[src/rtl/datapath_lsu_pkg.sv]
// Shared definitions for the load/store unit: size codes, FSM states, lane-bit helper.
package datapath_lsu_pkg;

    localparam int DW_DEF = 32;
    localparam int AW_DEF = 10;

    localparam logic [1:0] SZ_B = 2'd0;
    localparam logic [1:0] SZ_H = 2'd1;
    localparam logic [1:0] SZ_W = 2'd2;
    localparam logic [1:0] SZ_D = 2'd3;

    typedef logic [1:0] state_t;
    localparam state_t ST_IDLE = 2'd0;
    localparam state_t ST_REQ  = 2'd1;
    localparam state_t ST_DONE = 2'd2;
    localparam state_t ST_ERR  = 2'd3;

    // Number of byte-lane address bits for a given datapath width.
    function automatic int lb(input int dw);
        return (dw == 64) ? 3 : 2;
    endfunction

endpackage

[src/rtl/datapath_lsu_if.sv]
// Data-memory bus between the load/store unit (master) and the memory (slave).
interface datapath_lsu_if #(
    parameter int DW = 32,
    parameter int AW = 10
);
    localparam int NB = DW / 8;

    logic          mem_req;
    logic          mem_we;
    logic [AW-1:0] mem_addr;
    logic [NB-1:0] mem_be;
    logic [DW-1:0] mem_wdata;
    logic          mem_ack;
    logic [DW-1:0] mem_rdata;

    modport master (output mem_req, mem_we, mem_addr, mem_be, mem_wdata,
                    input  mem_ack, mem_rdata);
    modport slave  (input  mem_req, mem_we, mem_addr, mem_be, mem_wdata,
                    output mem_ack, mem_rdata);
endinterface

[src/rtl/datapath_lsu_lane_align.sv]
// Combinational lane logic: byte enables, store-data replication, load extraction/extension.
module lsu_lane_align
    import datapath_lsu_pkg::*;
#(
    parameter int DW = DW_DEF
) (
    input  logic [1:0]        size,
    input  logic [lb(DW)-1:0] lane,
    input  logic              sgn,
    input  logic [DW-1:0]     wdata,
    input  logic [DW-1:0]     rdata,
    output logic [DW/8-1:0]   be,
    output logic [DW-1:0]     wrep,
    output logic [DW-1:0]     rext
);
    localparam int NB = DW / 8;
    localparam logic [DW-1:0] M8  = DW'(8'hFF);
    localparam logic [DW-1:0] M16 = DW'(16'hFFFF);
    localparam logic [DW-1:0] M32 = DW'(32'hFFFF_FFFF);

    logic [DW-1:0] sh;
    logic [DW-1:0] msk;
    logic          msb;

    assign sh = rdata >> {lane, 3'b000};

    always_comb begin
        be   = '1;
        wrep = wdata;
        msk  = '1;
        msb  = 1'b0;
        case (size)
            SZ_B: begin
                be   = NB'(1) << lane;
                wrep = {NB{wdata[7:0]}};
                msk  = M8;
                msb  = sh[7];
            end
            SZ_H: begin
                be   = NB'(3) << lane;
                wrep = {(DW/16){wdata[15:0]}};
                msk  = M16;
                msb  = sh[15];
            end
            SZ_W: begin
                be   = NB'(15) << lane;
                wrep = {(DW/32){wdata[31:0]}};
                msk  = M32;
                msb  = sh[31];
            end
            default: ;
        endcase
        // A full-width mask leaves the dword pass-through untouched.
        rext = (sgn && msb) ? (sh | ~msk) : (sh & msk);
    end

endmodule

[src/rtl/datapath_lsu.sv]
// Load/store unit FSM with req/ack memory handshake and misalignment detection.
// Optional ack watchdog enabled by defining LSU_TIMEOUT_EN.
//
// state   | meaning
// IDLE    | waiting for start; operands latched on acceptance
// REQ     | memory request held until mem_ack (or watchdog expiry)
// DONE    | one-cycle completion pulse
// ERR     | one-cycle completion pulse with misalign, no memory access
module datapath_lsu
    import datapath_lsu_pkg::*;
#(
    parameter int DW      = DW_DEF,
    parameter int AW      = AW_DEF,
    parameter int TIMEOUT = 255
) (
    input  logic          clk,
    input  logic          rst,
    input  logic          start,
    input  logic          we,
    input  logic [1:0]    size,
    input  logic          sgn,
    input  logic [DW-1:0] addr,
    input  logic [DW-1:0] wdata,
    output logic          busy,
    output logic          done,
    output logic          misalign,
    output logic [DW-1:0] rdata,
`ifdef LSU_TIMEOUT_EN
    output logic          timeout,
`endif
    datapath_lsu_if.master mem
);
    localparam int LB = lb(DW);
    localparam int NB = DW / 8;

    state_t           state;
    logic             l_we;
    logic             l_sgn;
    logic [1:0]       l_size;
    logic [AW+LB-1:0] l_addr;
    logic [DW-1:0]    l_wdata;
    logic             legal;
    logic             to_hit;
    logic [NB-1:0]    be;
    logic [DW-1:0]    wrep;
    logic [DW-1:0]    rext;
    logic             unused_addr;

    assign unused_addr = ^addr[DW-1:AW+LB];

    always_comb begin
        legal = 1'b0;
        case (size)
            SZ_B:    legal = 1'b1;
            SZ_H:    legal = ~addr[0];
            SZ_W:    legal = (addr[1:0] == 2'b00);
            default: legal = (DW == 64) && (addr[2:0] == 3'b000);
        endcase
    end

`ifdef LSU_TIMEOUT_EN
    localparam int TW = $clog2(TIMEOUT + 1);
    logic [TW-1:0] tcnt;

    assign to_hit = (state == ST_REQ) && !mem.mem_ack && (tcnt == TW'(TIMEOUT - 1));

    // Cleared outside REQ, so every new request starts counting from zero.
    always_ff @(posedge clk or negedge rst) begin
        if (!rst) begin
            tcnt    <= '0;
            timeout <= 1'b0;
        end else begin
            timeout <= to_hit;
            if (state != ST_REQ)
                tcnt <= '0;
            else if (!mem.mem_ack)
                tcnt <= tcnt + 1'b1;
        end
    end
`else
    assign to_hit = 1'b0;
`endif

    always_ff @(posedge clk or negedge rst) begin
        if (!rst) begin
            state   <= ST_IDLE;
            l_we    <= 1'b0;
            l_sgn   <= 1'b0;
            l_size  <= SZ_B;
            l_addr  <= '0;
            l_wdata <= '0;
            rdata   <= '0;
        end else begin
            case (state)
                ST_IDLE: if (start) begin
                    l_we    <= we;
                    l_sgn   <= sgn;
                    l_size  <= size;
                    l_addr  <= addr[AW+LB-1:0];
                    l_wdata <= wdata;
                    state   <= legal ? ST_REQ : ST_ERR;
                end
                ST_REQ: begin
                    if (mem.mem_ack) begin
                        state <= ST_DONE;
                        if (!l_we)
                            rdata <= rext;
                    end else if (to_hit) begin
                        state <= ST_ERR;
                    end
                end
                ST_DONE, ST_ERR: state <= ST_IDLE;
            endcase
        end
    end

    lsu_lane_align #(.DW(DW)) u_align (
        .size  (l_size),
        .lane  (l_addr[LB-1:0]),
        .sgn   (l_sgn),
        .wdata (l_wdata),
        .rdata (mem.mem_rdata),
        .be    (be),
        .wrep  (wrep),
        .rext  (rext)
    );

    assign busy          = (state != ST_IDLE);
    assign done          = (state == ST_DONE) || (state == ST_ERR);
    assign misalign      = (state == ST_ERR);
    assign mem.mem_req   = (state == ST_REQ);
    assign mem.mem_we    = (state == ST_REQ) && l_we;
    assign mem.mem_be    = (state == ST_REQ) ? be : '0;
    assign mem.mem_addr  = l_addr[AW+LB-1:LB];
    assign mem.mem_wdata = wrep;

endmodule

[src/flat_wrapper.sv]
// flat-port wrapper written by rule: the top's interface ports become plain ports
module datapath_lsu_flat import datapath_lsu_pkg::*;
#(
    parameter int DW      = DW_DEF,
    parameter int AW      = AW_DEF,
    parameter int TIMEOUT = 255
)
  (clk, rst, start, we, size, sgn, addr, wdata, busy, done, misalign, rdata, mem_mem_req, mem_mem_we, mem_mem_addr, mem_mem_be, mem_mem_wdata, mem_mem_ack, mem_mem_rdata);
  datapath_lsu_if #(.DW(DW), .AW(AW)) mem_i ();
  input  logic clk;
  input  logic rst;
  input  logic start;
  input  logic we;
  input  logic [1:0] size;
  input  logic sgn;
  input  logic [DW-1:0] addr;
  input  logic [DW-1:0] wdata;
  output logic busy;
  output logic done;
  output logic misalign;
  output logic [DW-1:0] rdata;
  output wire logic [$bits(mem_i.mem_req)-1:0] mem_mem_req;
  output wire logic [$bits(mem_i.mem_we)-1:0] mem_mem_we;
  output wire logic [$bits(mem_i.mem_addr)-1:0] mem_mem_addr;
  output wire logic [$bits(mem_i.mem_be)-1:0] mem_mem_be;
  output wire logic [$bits(mem_i.mem_wdata)-1:0] mem_mem_wdata;
  input wire logic [$bits(mem_i.mem_ack)-1:0] mem_mem_ack;
  input wire logic [$bits(mem_i.mem_rdata)-1:0] mem_mem_rdata;
  assign mem_mem_req = mem_i.mem_req;
  assign mem_mem_we = mem_i.mem_we;
  assign mem_mem_addr = mem_i.mem_addr;
  assign mem_mem_be = mem_i.mem_be;
  assign mem_mem_wdata = mem_i.mem_wdata;
  assign mem_i.mem_ack = mem_mem_ack;
  assign mem_i.mem_rdata = mem_mem_rdata;
  datapath_lsu #(.DW(DW), .AW(AW), .TIMEOUT(TIMEOUT)) u_core (.clk(clk), .rst(rst), .start(start), .we(we), .size(size), .sgn(sgn), .addr(addr), .wdata(wdata), .busy(busy), .done(done), .misalign(misalign), .rdata(rdata), .mem(mem_i));
endmodule
[config.mk]
export PLATFORM = asap7
export DESIGN_NAME = datapath_lsu_flat
export DESIGN_NICKNAME = d
export VERILOG_FILES = /design/src/rtl/datapath_lsu_pkg.sv /design/src/rtl/datapath_lsu_if.sv /design/src/rtl/datapath_lsu_lane_align.sv /design/src/rtl/datapath_lsu.sv /design/src/flat_wrapper.sv
export SDC_FILE = /design/constraint.sdc
export NUM_CORES = 1
export LEC_CHECK = 0
export BUFFER_PORTS_ARGS = -buffer_cell BUFx2_ASAP7_75t_R
export CAP_MARGIN = 10
export CORE_ASPECT_RATIO = 1.2
export CORE_MARGIN = 1
export CORE_UTILIZATION = 52
export CORNER = TC
export DETAILED_ROUTE_END_ITERATION = 8
export PLACE_DENSITY = 0.82
export SLEW_MARGIN = 25
export SYNTH_ARGS = -nofsm -noshare
export SYNTH_HDL_FRONTEND = slang
export SYNTH_SLANG_ARGS = --single-unit
export TNS_END_PERCENT = 1
[constraint.sdc]
# times in ps, capacitances in fF
create_clock -name clk -period 400 [get_ports clk]
set_input_delay 20 -clock clk [delete_from_list [all_inputs] [get_ports clk]]
set_output_delay 20 -clock clk [all_outputs]
set_load 2 [all_outputs]
[asap7_excerpts/config.mk]
# Some lines of asap7/config.mk
# The design's config.mk overrides what is set with ?=.
export DONT_USE_CELLS          = *x1p*_ASAP7* *xp*_ASAP7*
export DONT_USE_CELLS          += SDF* ICG*
export IO_PLACER_H             ?= M4
export IO_PLACER_V             ?= M5
export MIN_ROUTING_LAYER       ?= M2
export MIN_CLK_ROUTING_LAYER   ?= M4
export MAX_ROUTING_LAYER       ?= M7
[asap7_excerpts/tech.lef]
# Some lines of asap7/lef/asap7_tech_1x_201209.lef
LAYER M2
  TYPE ROUTING ;
  DIRECTION HORIZONTAL ;
  WIDTH 0.018 ;
  PITCH 0.045 0.036 ;
END M2
LAYER M3
  TYPE ROUTING ;
  DIRECTION VERTICAL ;
  PITCH 0.036 ;
  WIDTH 0.018 ;
END M3
LAYER M4
  TYPE ROUTING ;
  DIRECTION HORIZONTAL ;
  PITCH 0.048 ;
  WIDTH 0.024 ;
END M4
LAYER M5
  TYPE ROUTING ;
  DIRECTION VERTICAL ;
  PITCH 0.048 ;
  WIDTH 0.024 ;
END M5
LAYER M6
  TYPE ROUTING ;
  DIRECTION HORIZONTAL ;
  PITCH 0.064 ;
  WIDTH 0.032 ;
END M6
LAYER M7
  TYPE ROUTING ;
  DIRECTION VERTICAL ;
  PITCH 0.064 ;
  WIDTH 0.032 ;
  TYPE ROUTING ;
  DIRECTION VERTICAL ;
END M7
# Some lines of asap7/lef/asap7sc7p5t_28_R_1x_220121a.lef
SITE asap7sc7p5t
  CLASS CORE ;
  SIZE 0.054 BY 0.270 ;
END asap7sc7p5t
[asap7_excerpts/setRC.tcl]
# Some lines of asap7/setRC.tcl
# Resistance in kohm and capacitance in fF, per um of wire. Final timing uses extracted values instead.
set_layer_rc -layer M2 -resistance 4.62311E-02 -capacitance 1.84542E-01
set_layer_rc -layer M3 -resistance 3.63251E-02 -capacitance 1.53955E-01
set_layer_rc -layer M4 -resistance 2.03083E-02 -capacitance 1.89434E-01
set_layer_rc -layer M5 -resistance 1.93005E-02 -capacitance 1.71593E-01
set_layer_rc -layer M6 -resistance 1.18619E-02 -capacitance 1.76146E-01
set_layer_rc -layer M7 -resistance 1.25311E-02 -capacitance 1.47030E-01
set_wire_rc -signal -resistance 3.23151E-02 -capacitance 1.73323E-01
set_wire_rc -clock -resistance 5.13971E-02 -capacitance 1.44549E-01
[asap7_excerpts/cells.lib]
/* Excerpt of the cell library that the flow read, with its values unchanged. Cells: for some kinds
   of gate, the type with the most total area after synthesis of the first run. Some cells of the
   worst setup path after layout of the first run are included. Some of that path's arcs have their
   delay table, in full. The other tables are samples, cut to their first index points. All files
   have the units and conditions of the first. Other cells, attributes and tables are omitted. */
/* asap7/lib/NLDM/asap7sc7p5t_AO_RVT_TT_nldm_211120.lib.gz */
library (asap7sc7p5t_AO_RVT_TT_nldm_211120) {
  delay_model : table_lookup;
  capacitive_load_unit (1,ff);
  leakage_power_unit : "1pW";
  time_unit : "1ps";
  voltage_unit : "1V";
  nom_temperature : 25;
  nom_voltage : 0.7;
  operating_conditions (PVT_0P7V_25C) {
    process : 1;
    temperature : 25;
    voltage : 0.7;
  }
  cell (AO21x1_ASAP7_75t_R) {
    area : 0.08748;
    leakage_power () {
      value : 121.333;
    }
    pin (Y) {
      direction : output;
      function : "(A1 * A2) + (B)";
    }
    pin (A1) {
      direction : input;
      capacitance : 0.556025;
    }
    pin (A2) {
      direction : input;
      capacitance : 0.57002;
    }
    pin (B) {
      direction : input;
      capacitance : 0.570737;
    }
  }
}
/* asap7/lib/NLDM/asap7sc7p5t_INVBUF_RVT_TT_nldm_220122.lib.gz */
library (asap7sc7p5t_INVBUF_RVT_TT_nldm_211120) {
  lu_table_template (delay_template_7x7_x1) {
    variable_1 : input_net_transition;
    variable_2 : total_output_net_capacitance;
  }
  cell (BUFx2_ASAP7_75t_R) {
    area : 0.0729;
    pin (Y) {
      direction : output;
      function : "A";
      timing () {
        related_pin : "A";
        timing_sense : positive_unate;
        timing_type : combinational;
        cell_fall (delay_template_7x7_x1) {
          index_1 ("5, 10, 20, 40, 80, 160, 320");
          index_2 ("1.44, 2.88, 5.76, 11.52, 23.04, 46.08, 92.16");
          values ( \
            "18.469, 21.5177, 26.7805, 36.4587, 55.2937, 92.8053, 167.651", \
            "20.1543, 23.2247, 28.4881, 38.1668, 57.0363, 94.5265, 169.396", \
            "23.8343, 26.8191, 32.0155, 41.7962, 60.6564, 98.2173, 173.081", \
            "30.2713, 33.4216, 38.7057, 48.4234, 67.1997, 104.667, 179.54", \
            "39.1506, 42.5447, 48.1008, 57.9234, 76.8625, 114.324, 189.127", \
            "51.4428, 55.2048, 61.1634, 71.2342, 90.1515, 127.804, 202.553", \
            "67.8243, 72.1925, 78.8022, 89.4095, 108.375, 145.638, 220.33" \
          );
        }
      }
    }
    pin (A) {
      direction : input;
      capacitance : 0.534279;
    }
  }
}
/* asap7/lib/NLDM/asap7sc7p5t_SEQ_RVT_TT_nldm_220123.lib */
library (asap7sc7p5t_SEQ_RVT_TT_nldm_220123) {
  power_lut_template (passive_power_template_7x1) {
    variable_1 : input_transition_time;
  }
  cell (DFFASRHQNx1_ASAP7_75t_R) {
    area : 0.37908;
    leakage_power () {
      value : 288.555;
    }
    pin (QN) {
      direction : output;
      function : "IQN";
    }
    pin (CLK) {
      direction : input;
      capacitance : 0.462899;
      internal_power () {
        when : "(!D * !RESETN * !SETN * !QN)";
        rise_power (passive_power_template_7x1) {
          index_1 ("5, 10");
          values ( \
            "0.267014, 0.264108" \
          );
        }
      }
    }
    pin (D) {
      direction : input;
      capacitance : 0.561679;
    }
    pin (RESETN) {
      direction : input;
      capacitance : 0.73979;
    }
    pin (SETN) {
      direction : input;
      capacitance : 1.07945;
    }
    ff (IQN,IQNN) {
      clear : "!SETN";
      clocked_on : "CLK";
      next_state : "!D";
      preset : "!RESETN";
    }
  }
}
/* asap7/lib/NLDM/asap7sc7p5t_SIMPLE_RVT_TT_nldm_211120.lib.gz */
library (asap7sc7p5t_SIMPLE_RVT_TT_nldm_211120) {
  lu_table_template (delay_template_7x7_x1) {
    variable_1 : input_net_transition;
    variable_2 : total_output_net_capacitance;
  }
  cell (NAND2x1_ASAP7_75t_R) {
    area : 0.08748;
    leakage_power () {
      value : 91.2355;
    }
    pin (Y) {
      direction : output;
      function : "(!A) + (!B)";
      timing () {
        related_pin : "A";
        timing_sense : negative_unate;
        timing_type : combinational;
        cell_rise (delay_template_7x7_x1) {
          index_1 ("5, 10, 20, 40, 80, 160, 320");
          index_2 ("0.72, 1.44, 2.88, 5.76, 11.52, 23.04, 46.08");
          values ( \
            "10.3771, 13.3413, 19.1228, 30.5845, 53.379, 98.8811, 189.833", \
            "12.0925, 15.154, 20.9162, 32.3863, 55.2153, 100.62, 191.583", \
            "15.7507, 18.7545, 24.5881, 36.0576, 58.8838, 104.254, 195.214", \
            "21.3315, 25.3203, 32.1452, 43.7216, 66.2966, 111.945, 202.613", \
            "29.1912, 34.8475, 43.9521, 58.3469, 81.6269, 126.7, 217.199", \
            "40.4332, 48.1528, 60.5689, 80.4883, 110.823, 157.212, 247.532", \
            "57.4361, 67.6185, 84.5849, 111.54, 153.242, 214.379, 309.309" \
          );
        }
      }
    }
    pin (A) {
      direction : input;
      capacitance : 0.990183;
    }
    pin (B) {
      direction : input;
      capacitance : 0.990331;
    }
  }
  cell (NOR2x1_ASAP7_75t_R) {
    area : 0.08748;
    leakage_power () {
      value : 82.0628;
    }
    pin (Y) {
      direction : output;
      function : "(!A * !B)";
    }
    pin (A) {
      direction : input;
      capacitance : 1.00136;
    }
    pin (B) {
      direction : input;
      capacitance : 1.01718;
    }
  }
}
## The excerpt's cells in the synthesized netlist of the first run

Instances and area:

| cell type | number | area of all instances (µm²) |
|---|---|---|
| DFFASRHQNx1 | 82 | 31.085 |
| AO21x1 | 92 | 8.048 |
| NOR2x1 | 51 | 4.461 |
| NAND2x1 | 44 | 3.849 |
| BUFx2 | 45 | 3.280 |
| types not in the excerpt (25) | 209 | 18.619 |
| all cells | 523 | 69.342 |

## Worst setup path after layout of the first run, arc by arc

Extracted parasitics: loads include the wires, and delays are computed at the effective capacitance, not at the whole load.

| start of the path | value |
|---|---|
| path kind | reg2out |
| clock arrival at the launching flip-flop | 64.9 ps |

Arc by arc:

| cell type | pins | edges | wire delay to the input (ps) | slew at the input (ps) | fanout | load (fF) | arc delay (ps) | arrival at the output (ps) |
|---|---|---|---|---|---|---|---|---|
| DFFASRHQNx1 | CLK to QN | rise to fall | 0.0 | 27.0 | 15 | 11.26 | 107.6 | 172.4 |
| NAND2x1 | A to Y | fall to rise | 1.5 | 95.7 | 16 | 15.19 | 100.3 | 274.2 |
| NAND2x1 | B to Y | rise to fall | 3.5 | 154.1 | 1 | 0.91 | 20.9 | 298.6 |
| OA21x2 | B to Y | fall to fall | 0.1 | 30.7 | 1 | 1.09 | 24.8 | 323.5 |
| BUFx2 | A to Y | fall to fall | 0.1 | 13.6 | 1 | 2.26 | 23.1 | 346.8 |

| at the end point | value |
|---|---|
| arrival | 347.0 ps |
| required time | 380.0 ps |
| path slack | 33.0 ps |

==> results of run 1 <==
[cells in the final DEF (no fill, tap or decap), types with 3 or more instances in the layout]
cell         Yosys  layout
BUFx2           45     280
AO21x1          92      92
DFFASRHQNx1     82      82
TIEHIx1          1      82
INVx1           74      74
NOR2x1          51      51
NAND2x1         44      44
AND2x2          29      29
OA21x2          20      20
OA211x2         18      18
AOI22x1         15      15
BUFx4            0       9
OR2x2            8       8
AO221x1          7       7
OAI22x1          7       7
BUFx3            3       7
AND3x1           5       5
OA22x2           3       3
[cells by family after synthesis]
| logic type | Yosys count |
|---|---|
| AO/OA/AOI/OAI | 170 |
| AND/OR/NAND/NOR | 141 |
| buffers and inverters | 128 |
| flip-flops | 82 |
| XOR/XNOR | 1 |
| other | 1 |
[flip-flops by register name, summed over array words and instances (netlist names)]
register,flops
u_core.l_sgn,1
u_core.l_size,2
u_core.state,2
u_core.l_wdata,32
u_core.l_addr,12
u_core.rdata,32
u_core.l_we,1
[per-stage QoR]
stage | hold WS [ps] | cells | total power [µW] | setup WS (ps)
after CTS | 0.5575 | 947 | 1637 | 36.97
after global placement | 44.60 | 819 | 1457 | 90.82
final | 0.6520 | 947 | 1644 | 33.03
after detailed placement | 44.84 | 819 | 1470 | 85.98
after floorplan | -1.163 | 604 | 1263 | 108.9
after global routing | 0.1668 | 947 | 1700 | 20.79
[area by class of cell]
cell class | instances | share of cell area, %
clock buffers | 13 | 1.502
clock inverters | 3 | 0.2941
inverters | 76 | 3.576
multi-input cells | 312 | 32.49
flip-flops and latches | 82 | 33.00
well taps | 92 | 2.848
tie cells | 82 | 3.808
repair buffers | 287 | 22.48
[power by group]
part,internal (µW),switching (µW)
Combinational,466,498
Clock,66.2,86.2
Sequential,412,116
[per-layer routing]
metal / global-route usage [%] / share of wire (%) / up-vias
M5: 3.143 / 3.6 / 0
M3: 25.12 / 51 / 493
M7: 0 / 0 / -
M4: 4.729 / 13 / 82
M6: 0 / 0 / 0
M2: 23.85 / 32 / 3147
M1: - / - / 2261
[what timing repair did]
item | 4_1_cts | 5_1_grt
setup buffers | 0 | 0
hold endpoints to repair | 91 | 0
hold buffers | 112 | 0
[worst paths after layout]
| kind | startpoint | to | slack [ps] |
|---|---|---|---|
| worst max-delay path | u_core.l_size[1] | mem_mem_wdata[10] | 33 |
| worst min-delay path | mem_mem_rdata[31] | u_core.rdata[23] | 0.7 |
| worst max register to register | u_core.l_size[0] | u_core.rdata[30] | 79 |
| worst min register to register | u_core.rdata[10] | u_core.rdata[10] | 56 |
| max in group asynchronous | rst | u_core.l_wdata[17] | 339 |
| min in group asynchronous | rst | u_core.rdata[16] | 5 |
[worst max-delay path: cells and delay by family, from the launching register on]
kind / cells / cell delay, ps
flip-flops: 1 / 108
buffers and inverters: 1 / 23
AO/OA/AOI/OAI: 1 / 25
AND/OR/NAND/NOR: 2 / 121
==> out/metrics.csv, run 1 <==
stage,metric,value,unit
run_status,status,finished clean,
clocking,clock-sinks,82,
final_layout,nFillCells,641,
synthesis,synthAdderAreaFrac,0,%
worst_setup_path,cpMaxStageDelayCell,DFFASRHQNx1,
timing,drv_slew,0,
synthesis,synth_comb_area_leader,compound AO/OA/AOI/OAI gates,
detailed_routing,postRouteWirelength,1.762,mm
synthesis,synth-simple-area-share,17.83,%
timing,fmax,2725,MHz
worst_setup_path,slowest_delay,108,ps
timing,setup_tns,0,ps
clocking,cts_made_buffers,9,
clocking,cts-root-buf,BUFx4,
final_layout,fin_area,94.19,µm²
worst_setup_path,startpoint_type,flop,
final_layout,drive_gt1_share,45.15,%
worst_setup_path,crit_required,380,ps
clocking,clk_latency,65,ps
timing,tightest_slew,190.2,ps
timing,setup_violations,0,
timing,finalCriticalPeriod,367.0,ps
synthesis,netlist_top_cells_area,"DFFASRHQNx1 (45%), AO21x1 (12%), NOR2x1 (6.4%), NAND2x1 (5.6%), BUFx2 (4.7%)",
floorplanning,num_rows,46,
timing,fin_crit_sh,91.74,%
detailed_routing,wl_m4,222,µm
place,place_area,84.33,µm²
synthesis,synthArstFlopShare,100.0,%
place,place_hpwl,1.238,mm
global_routing,grt_max_degree,99,
synthesis,synth-compound-area-share,26.07,%
timing,skew,4.687,ps
detailed_routing,vias_per_cell,6.318,
detailed_routing,wl_m3,906,µm
floorplanning,dieArea,183.7,µm²
synthesis,syn_avg_cell_area,0.1326,µm²
worst_setup_path,worstSetupPathType,flop to output port,
floorplanning,start_util,53.29,%
final_layout,multi_input_area,30.60,µm²
final_layout,fin_util,72.39,%
worst_setup_path,end_kind,output port,
final_layout,regArea,31.08,µm²
hold_path,min_path_type,input port to flop,
clocking,post_cts_resized,0,
synthesis,synth_top_area_share,44.83,%
hold_path,min_path_cells,4,
power,p_per_area,17450,mW/mm²
worst_setup_path,worstPathArrival,347,ps
final_layout,final_nets,954,
worst_setup_path,path_cells,"NAND2x1, NAND2x1, OA21x2, BUFx2",
detailed_routing,wl_m2,569,µm
synthesis,ys_seq_area_share,44.83,%
floorplanning,die_w,12.54,µm
global_routing,grt_usage,11.68,%
worst_setup_path,cp_common_cell,NAND2x1,
synthesis,synth_cell_type_count,30,
detailed_routing,ant_nets,0,
detailed_routing,num_vias,5983,
detailed_routing,drt_iter0_markers,148,
clocking,cts_buffer_depth,2,
synthesis,ys.flop_type,DFFASRHQNx1,
floorplanning,fp.dieH,14.65,µm
global_routing,grt_pass1_vias,5684,
synthesis,yosys_warnings,1,
power,leakagePower,0.06269,µW
synthesis,synth_area,69.34,µm²
synthesis,netlist_top_cells_count,"AO21x1 (92), DFFASRHQNx1 (82), INVx1 (74), NOR2x1 (51), BUFx2 (45)",
synthesis,synth_xor_area_share,0.2313,%
clocking,cts_tree,done,
synthesis,synth_cells,523,
clocking,clk_pin_slew,27,ps
worst_setup_path,crit_fanout,16,
detailed_routing,route.detailed.drc,0,
power,ir_drop,0.005590,V
synthesis,synth_seq_cells,82,
timing,slew_headroom,40.57,%
global_routing,grt_overflow,0,
timing,rsz0062_at_grt,no,
worst_setup_path,ff2ff_path_depth,5,
final_layout,area_growth,35.83,%
final_layout,antennaDiodeCount,0,
place,place_congestion,0.5661,
detailed_routing,detail_route.wl_per_cell,1.861,µm
clocking,htreeDepth,3,
synthesis,synth.most_common_cell,AO21x1,
floorplanning,ios,187,
place,io_buffers,166,
detailed_routing,dr.pass1.iters,4,
run,drv_cap,0,
floorplanning,coreArea,130.1,µm²
synthesis,yosys.area.top_type,DFFASRHQNx1,
global_routing,grt_pass1_wl,2.783,mm
timing,final_hold_viol_count,0,
Power figures use the tool's default switching activity.
==> run 2: changes to the inputs <==
--- a/config.mk
+++ b/config.mk
@@ -9,12 +9,14 @@
 export CAP_MARGIN = 10
 export CORE_ASPECT_RATIO = 1.2
 export CORE_MARGIN = 1
-export CORE_UTILIZATION = 52
+export CORE_UTILIZATION = 53
 export CORNER = TC
 export DETAILED_ROUTE_END_ITERATION = 8
-export PLACE_DENSITY = 0.82
+export PLACE_DENSITY = 0.83
 export SLEW_MARGIN = 25
 export SYNTH_ARGS = -nofsm -noshare
 export SYNTH_HDL_FRONTEND = slang
+export SYNTH_HIERARCHICAL = 1
+export SYNTH_MINIMUM_KEEP_SIZE = 0
 export SYNTH_SLANG_ARGS = --single-unit
 export TNS_END_PERCENT = 1
==> run 2 against run 1 <==
Compared with the run above:
- final area increased by 3.8%
- worst hold slack improved by 5.7 ps
- routed wire length increased by 7.9%
- non-clock buffer count down 6
- count of clock-buffer cells in the layout unchanged
- flip-flop and latch count did not move
- area after synthesis rose by 8.1%
- utilization down 1.0 points
- power grew 0.76%
- synthesized cell count increased by 13%
- register-to-register slack got worse by 49 ps
- largest cell class is now multi-input gates
==> out/metrics.csv, run 2 <==
stage,metric,value,unit
worst_setup_path,cp_common_cell,INVx1,
worst_setup_path,crit_required,447,ps
timing,setup_violations,0,
floorplanning,coreArea,137.1,µm²
synthesis,synth.most_common_cell,AO21x1,
worst_setup_path,crit_start,u_core/l_addr[1],
detailed_routing,dr.pass1.iters,4,
clocking,cts_tree,done,
place,place_congestion,0.5932,
detailed_routing,ant_nets,0,
run_status,status,finished clean,
synthesis,yosys.area.top_type,DFFASRHQNx1,
worst_setup_path,path_buf_inv,2,
synthesis,synthArstFlopShare,100.0,%
place,dp_cells,882,
synthesis,netlist_top_cells_count,"AO21x1 (103), INVx1 (86), DFFASRHQNx1 (82), AND2x2 (65), AO21x2 (61)",
worst_setup_path,startpoint_type,flop,
timing,skew,3.311,ps
detailed_routing,wl_m3,980,µm
synthesis,syn_avg_cell_area,0.1271,µm²
timing,tightest_slew,182.5,ps
clocking,cts-root-buf,BUFx4,
final_layout,fin_cells,997,
synthesis,netlist_top_cells_area,"DFFASRHQNx1 (41%), AO21x1 (12%), AO21x2 (8.3%), AND2x2 (7.6%), NOR2x1 (6.2%)",
clocking,clk_pin_slew,26,ps
synthesis,synth_cells,590,
worst_setup_path,crit_fanout,24,
clocking,post_cts_resized,0,
global_routing,grt_max_degree,45,
synthesis,synth_seq_cells,82,
hold_path,hold_start,wdata[19],
floorplanning,ios,187,
synthesis,synth_cell_type_count,28,
power,ir_drop,0.006176,V
final_layout,drive_gt1_share,48.62,%
place,io_buffers,166,
floorplanning,die_w,12.86,µm
timing,rsz0062_at_grt,no,
final_layout,final_nets,1002,
floorplanning,start_util,54.71,%
worst_setup_path,critical-path-top-delay-family,compound AO/OA/AOI/OAI gates,
run,drv_cap,0,
place,dp_slack,38.08,ps
synthesis,ys.flop_type,DFFASRHQNx1,
final_layout,area_growth,30.41,%
place,place_hpwl,1.333,mm
timing,fin_crit_sh,92.52,%
worst_setup_path,worstSetupPathType,flop to flop,
detailed_routing,num_vias,6589,
global_routing,grt_usage,12.00,%
floorplanning,dieArea,193.3,µm²
clocking,htreeDepth,3,
power,leakagePower,0.07050,µW
detailed_routing,wl_m2,599,µm
global_routing,grt_pass1_vias,6242,
timing,setup_tns,0,ps
detailed_routing,route.detailed.drc,0,
clocking,clk_latency,63,ps
worst_setup_path,path_cells,"INVx1, INVx1, AND4x1, AO21x1, OA211x2, OA21x2, AND5x1, AO21x2",
floorplanning,fp.dieH,15.03,µm
timing,fmax,2702,MHz
floorplanning,num_rows,47,
timing,post-route-worst-setup-slack,29.90,ps
timing,hold_ws,6.385,ps
final_layout,reg_top3,"u_core/l_wdata (32), u_core/rdata (32), u_core/l_addr (12)",
clocking,cts_buffer_depth,2,
worst_setup_path,slowest_delay,64,ps
detailed_routing,detail_route.wl_per_cell,1.908,µm
timing,finalCriticalPeriod,370.1,ps
final_layout,antennaDiodeCount,0,
synthesis,synth_area,74.99,µm²
worst_setup_path,reg2reg_from,u_core/l_addr[1],
power,p_per_area,16930,mW/mm²
timing,drv_slew,0,
final_layout,nFillCells,715,
detailed_routing,postRouteWirelength,1.902,mm
detailed_routing,vias_per_cell,6.609,
clocking,cts_made_buffers,9,
power,finalPower,1656,µW
timing,slew_headroom,42.96,%
clocking,clock-sinks,82,
synthesis,synth_top_area_share,41.45,%
worst_setup_path,worstPathArrival,417,ps
detailed_routing,drt_iter0_markers,187,
worst_setup_path,end_kind,flop,
synthesis,ys_seq_area_share,41.45,%
global_routing,grt_pass1_wl,3.030,mm
synthesis,yosys_warnings,34,
timing,final_hold_viol_count,0,
worst_setup_path,cpMaxStageDelayCell,DFFASRHQNx1,
hold_path,min_path_type,input port to flop,
final_layout,layout_commonest_cell,BUFx2,
final_layout,final_cell_mix,"BUFx2 (267), AO21x1 (103), INVx1 (86)",
detailed_routing,wl_m4,233,µm
global_routing,grt_overflow,0,
run 2: path summary, 6_finish.rpt:
kind,end,slack [ps],cells after the start
setup / recovery,u_core/rdata[12],30,8
hold / removal,u_core/l_wdata[19],6,4
setup reg to reg,u_core/rdata[12],30,8
hold reg to reg,u_core/rdata[4],70,2
max in group asynchronous,u_core/l_wdata[4],263,4
min in group asynchronous,u_core/rdata[4],10,3
run 2: report_power, final:
part	switching, µW	internal, µW	leakage, µW
combinational	536	522	0.0548
clock	86.2	69.7	0.00211
sequential	65.6	377	0.0136
run 2: layout make-up:
class | instances | area (µm²) | area share, %
tie | 82 | 3.587 | 3.668
inverter | 87 | 3.849 | 3.936
clock buffer | 13 | 1.473 | 1.506
multi-input combinational | 355 | 33.85 | 34.62
clock inverter | 3 | 0.2479 | 0.2535
timing repair buffer | 281 | 20.95 | 21.43
tap | 94 | 2.741 | 2.803
sequential | 82 | 31.08 | 31.79
run 2: repair_timing:
action | 4_1_cts | 5_1_grt
endpoints found under the hold margin | 87 | 0
endpoints found under the setup margin | 0 | 0
setup buffers | 0 | 0
hold buffers | 99 | 0
run 2: tightest hold or removal path: stages:
cell and delay, ps:
BUFx2 15, BUFx2 17, BUFx2 17, AO21x1 20
run 2: cells by family after synthesis:
| kind of cell | count (synthesis) | synth area share [%] |
|---|---|---|
| compound gates | 187 | 24.07 |
| simple gates | 167 | 20.86 |
| other cells | 1 | 0.05833 |
| buf+inv | 152 | 13.34 |
| xor+xnor | 1 | 0.2139 |
| flops | 82 | 41.45 |
run 2: metal layers:
layer	global-route usage (%)	vias to the layer above	part of all wire, %
M7	0	-	0
M6	0	0	0
M5	3.628	0	4.7
M4	4.153	114	12
M3	25.67	553	52
M2	24.94	3451	31
M1	-	2471	-
run 2: metrics by stage:
step	cell area (µm²)	util (%)
floorplan	78.53	-
global placement	88.85	64.83
detailed placement	88.85	64.83
CTS	97.79	71.35
global route	97.79	71.35
finish	97.79	71.35
==> run 3: changes to the inputs <==
--- a/config.mk
+++ b/config.mk
@@ -13,6 +13,7 @@
 export CORNER = TC
 export DETAILED_ROUTE_END_ITERATION = 8
 export PLACE_DENSITY = 0.83
+export RECOVER_POWER = 50
 export SLEW_MARGIN = 25
 export SYNTH_ARGS = -nofsm -noshare
 export SYNTH_HDL_FRONTEND = slang
==> run 3 against run 2 <==
Compared with the run above:
- sequential share of layout area about the same
- register-to-register slack about the same
- final cell count unchanged
- non-clock buffer count unchanged
- clock power about the same
- fmax unchanged
- utilization decreased by 0.053 points
- flip-flop and latch count unchanged
- die area unchanged
- global-route usage unchanged
- via count unchanged
==> out/metrics.csv, run 3 (synthesis gave the netlist of run 2 again) <==
stage,metric,value,unit
detailed_routing,drt_iter0_markers,187,
place,place_hpwl,1.333,mm
global_routing,grt_util_m3,25.67,%
place,dp_cells,882,
final_layout,final_cell_mix,"BUFx2 (268), AO21x1 (103), INVx1 (86)",
detailed_routing,postRouteWirelength,1.902,mm
timing,skew,3.311,ps
clocking,cts_buffer_depth,2,
floorplanning,num_rows,47,
global_routing,grt_usage,12.00,%
power,power_frac_comb,63.9,%
detailed_routing,detail_route.wl_per_cell,1.908,µm
clocking,clock-sinks,82,
final_layout,final_nets,1002,
floorplanning,start_util,54.71,%
final_layout,area_growth,30.31,%
final_layout,antennaDiodeCount,0,
global_routing,gr-usage-m2,24.94,%
clocking,holdBufCountCts,99,
clocking,cts_made_buffers,9,
power,finalPower,1656,µW
worst_setup_path,cpMaxStageDelayCell,DFFASRHQNx1,
floorplanning,ios,187,
final_layout,drive_gt1_share,48.62,%
worst_setup_path,startpoint_type,flop,
timing,finalCriticalPeriod,370.1,ps
timing,fmax,2702,MHz
floorplanning,die_w,12.86,µm
detailed_routing,num_vias,6589,
power,p_per_area,16950,mW/mm²
timing,fin_crit_sh,92.52,%
power,leakagePower,0.07037,µW
clocking,cts_setup_buffers,0,
power,pwr-share-clk,9.4,%
timing,setup_violations,0,
power,p_seq_share,26.7,%
worst_setup_path,worstSetupPathType,flop to flop,
global_routing,gr-usage-m4,4.153,%
worst_setup_path,crit_required,447,ps
global_routing,grt_max_degree,45,
timing,final_hold_viol_count,0,
run,drv_cap,0,
final_layout,reg_top3,"u_core/l_wdata (32), u_core/rdata (32), u_core/l_addr (12)",
clocking,clk_latency,63,ps
worst_setup_path,cp_common_cell,INVx1,
final_layout,multi_input_area,33.85,µm²
detailed_routing,dr.pass1.iters,4,
worst_setup_path,crit_fanout,24,
global_routing,grt_pass1_vias,6242,
worst_setup_path,slowest_delay,64,ps
floorplanning,fp.dieH,15.03,µm
timing,tightest_slew,203.3,ps
power,ir_drop,0.006177,V
detailed_routing,vias_per_cell,6.609,
place,dp_slack,38.08,ps
run_status,status,finished clean,
worst_setup_path,path_buf_inv,2,
clocking,cts-root-buf,BUFx4,
floorplanning,coreArea,137.1,µm²
global_routing,grt_busiest_layer,M3,
worst_setup_path,worstPathArrival,417,ps
final_layout,fin_cells,997,
hold_path,min_path_type,input port to flop,
power,swShare,41.51,%
worst_setup_path,path_cells,"INVx1, INVx1, AND4x1, AO21x1, OA211x2, OA21x2, AND5x1, AO21x2",
clocking,post_cts_resized,0,
worst_setup_path,critical-path-top-delay-family,compound AO/OA/AOI/OAI gates,
place,place_congestion,0.5932,
final_layout,regArea,31.08,µm²
timing,post-route-worst-setup-slack,29.90,ps
worst_setup_path,end_kind,flop,
worst_setup_path,rrSetupSlack,30,ps
clocking,clk_pin_slew,26,ps
detailed_routing,ant_nets,0,
place,io_buffers,166,
global_routing,grt_pass1_wl,3.030,mm
final_layout,layout_commonest_cell,BUFx2,
timing,drv_slew,0,
power,p_switching,687.3,µW
timing,setup_tns,0,ps
global_routing,grt_overflow,0,
timing,rsz0062_at_grt,no,
timing,slew_headroom,36.47,%
clocking,htreeDepth,3,
clocking,cts_tree,done,
detailed_routing,route.detailed.drc,0,
power,p_int,968.5,µW
floorplanning,dieArea,193.3,µm²
final_layout,nFillCells,717,
-- run 3: cell count changes in the layout (fill, tap and decap cells not counted) --
cell,before,now
BUFx6f,4,3
BUFx2,267,268
-- run 3: through the flow --
stage / area, µm² / utilization [%] / hold WS (ps)
6_report: 97.72 / 71.30 / 6.385
5_1_grt: 97.72 / 71.30 / 3.642
4_1_cts: 97.79 / 71.35 / 5.247
3_5_place_dp: 88.85 / 64.83 / 44.89
3_3_place_gp: 88.85 / 64.83 / 44.60
2_1_floorplan: 78.53 / - / -1.163
-- run 3: path summary, 6_finish.rpt --
path	cells after the start	end	startpoint
max in group asynchronous	4	u_core/l_wdata[4]	rst
min in group asynchronous	3	u_core/rdata[4]	rst
min reg2reg	2	u_core/rdata[4]	u_core/rdata[4]
min	4	u_core/l_wdata[19]	wdata[19]
max reg2reg	8	u_core/rdata[12]	u_core/l_addr[1]
max	8	u_core/rdata[12]	u_core/l_addr[1]
-- run 3: cell type report --
| cell class | instances | area share [%] |
|---|---|---|
| Tie cell | 82 | 3.671 |
| Multi-Input combinational cell | 355 | 34.65 |
| Sequential cell | 82 | 31.81 |
| Clock inverter | 3 | 0.2537 |
| Tap cell | 94 | 2.805 |
| Inverter | 87 | 3.939 |
| Timing Repair Buffer | 281 | 21.37 |
| Clock buffer | 13 | 1.507 |
-- run 3: power groups by stage --
stage / Combinational, µW / Clock [µW] / Sequential (µW)
CTS: 1050 / 155 / 441
global route: 1100 / 163 / 448
global placement: 1020 / 0 / 446
detailed placement: 1030 / 0 / 447
finish: 1060 / 156 / 442
floorplan: 864 / 0 / 444
-- run 3: worst register-to-register path: stages, from the launching register on --
cell	delay (ps)
DFFASRHQNx1	64
INVx1	34
INVx1	41
AND4x1	37
AO21x1	17
OA211x2	62
OA21x2	38
AND5x1	42
AO21x2	19
-- run 3: routing by layer --
metal	part of all wire [%]	vias to the layer above	wire (µm)
M1	-	2471	-
M2	31	3451	599
M3	52	553	980
M4	12	114	233
M5	4.7	0	89
M6	0	0	0
M7	0	-	0
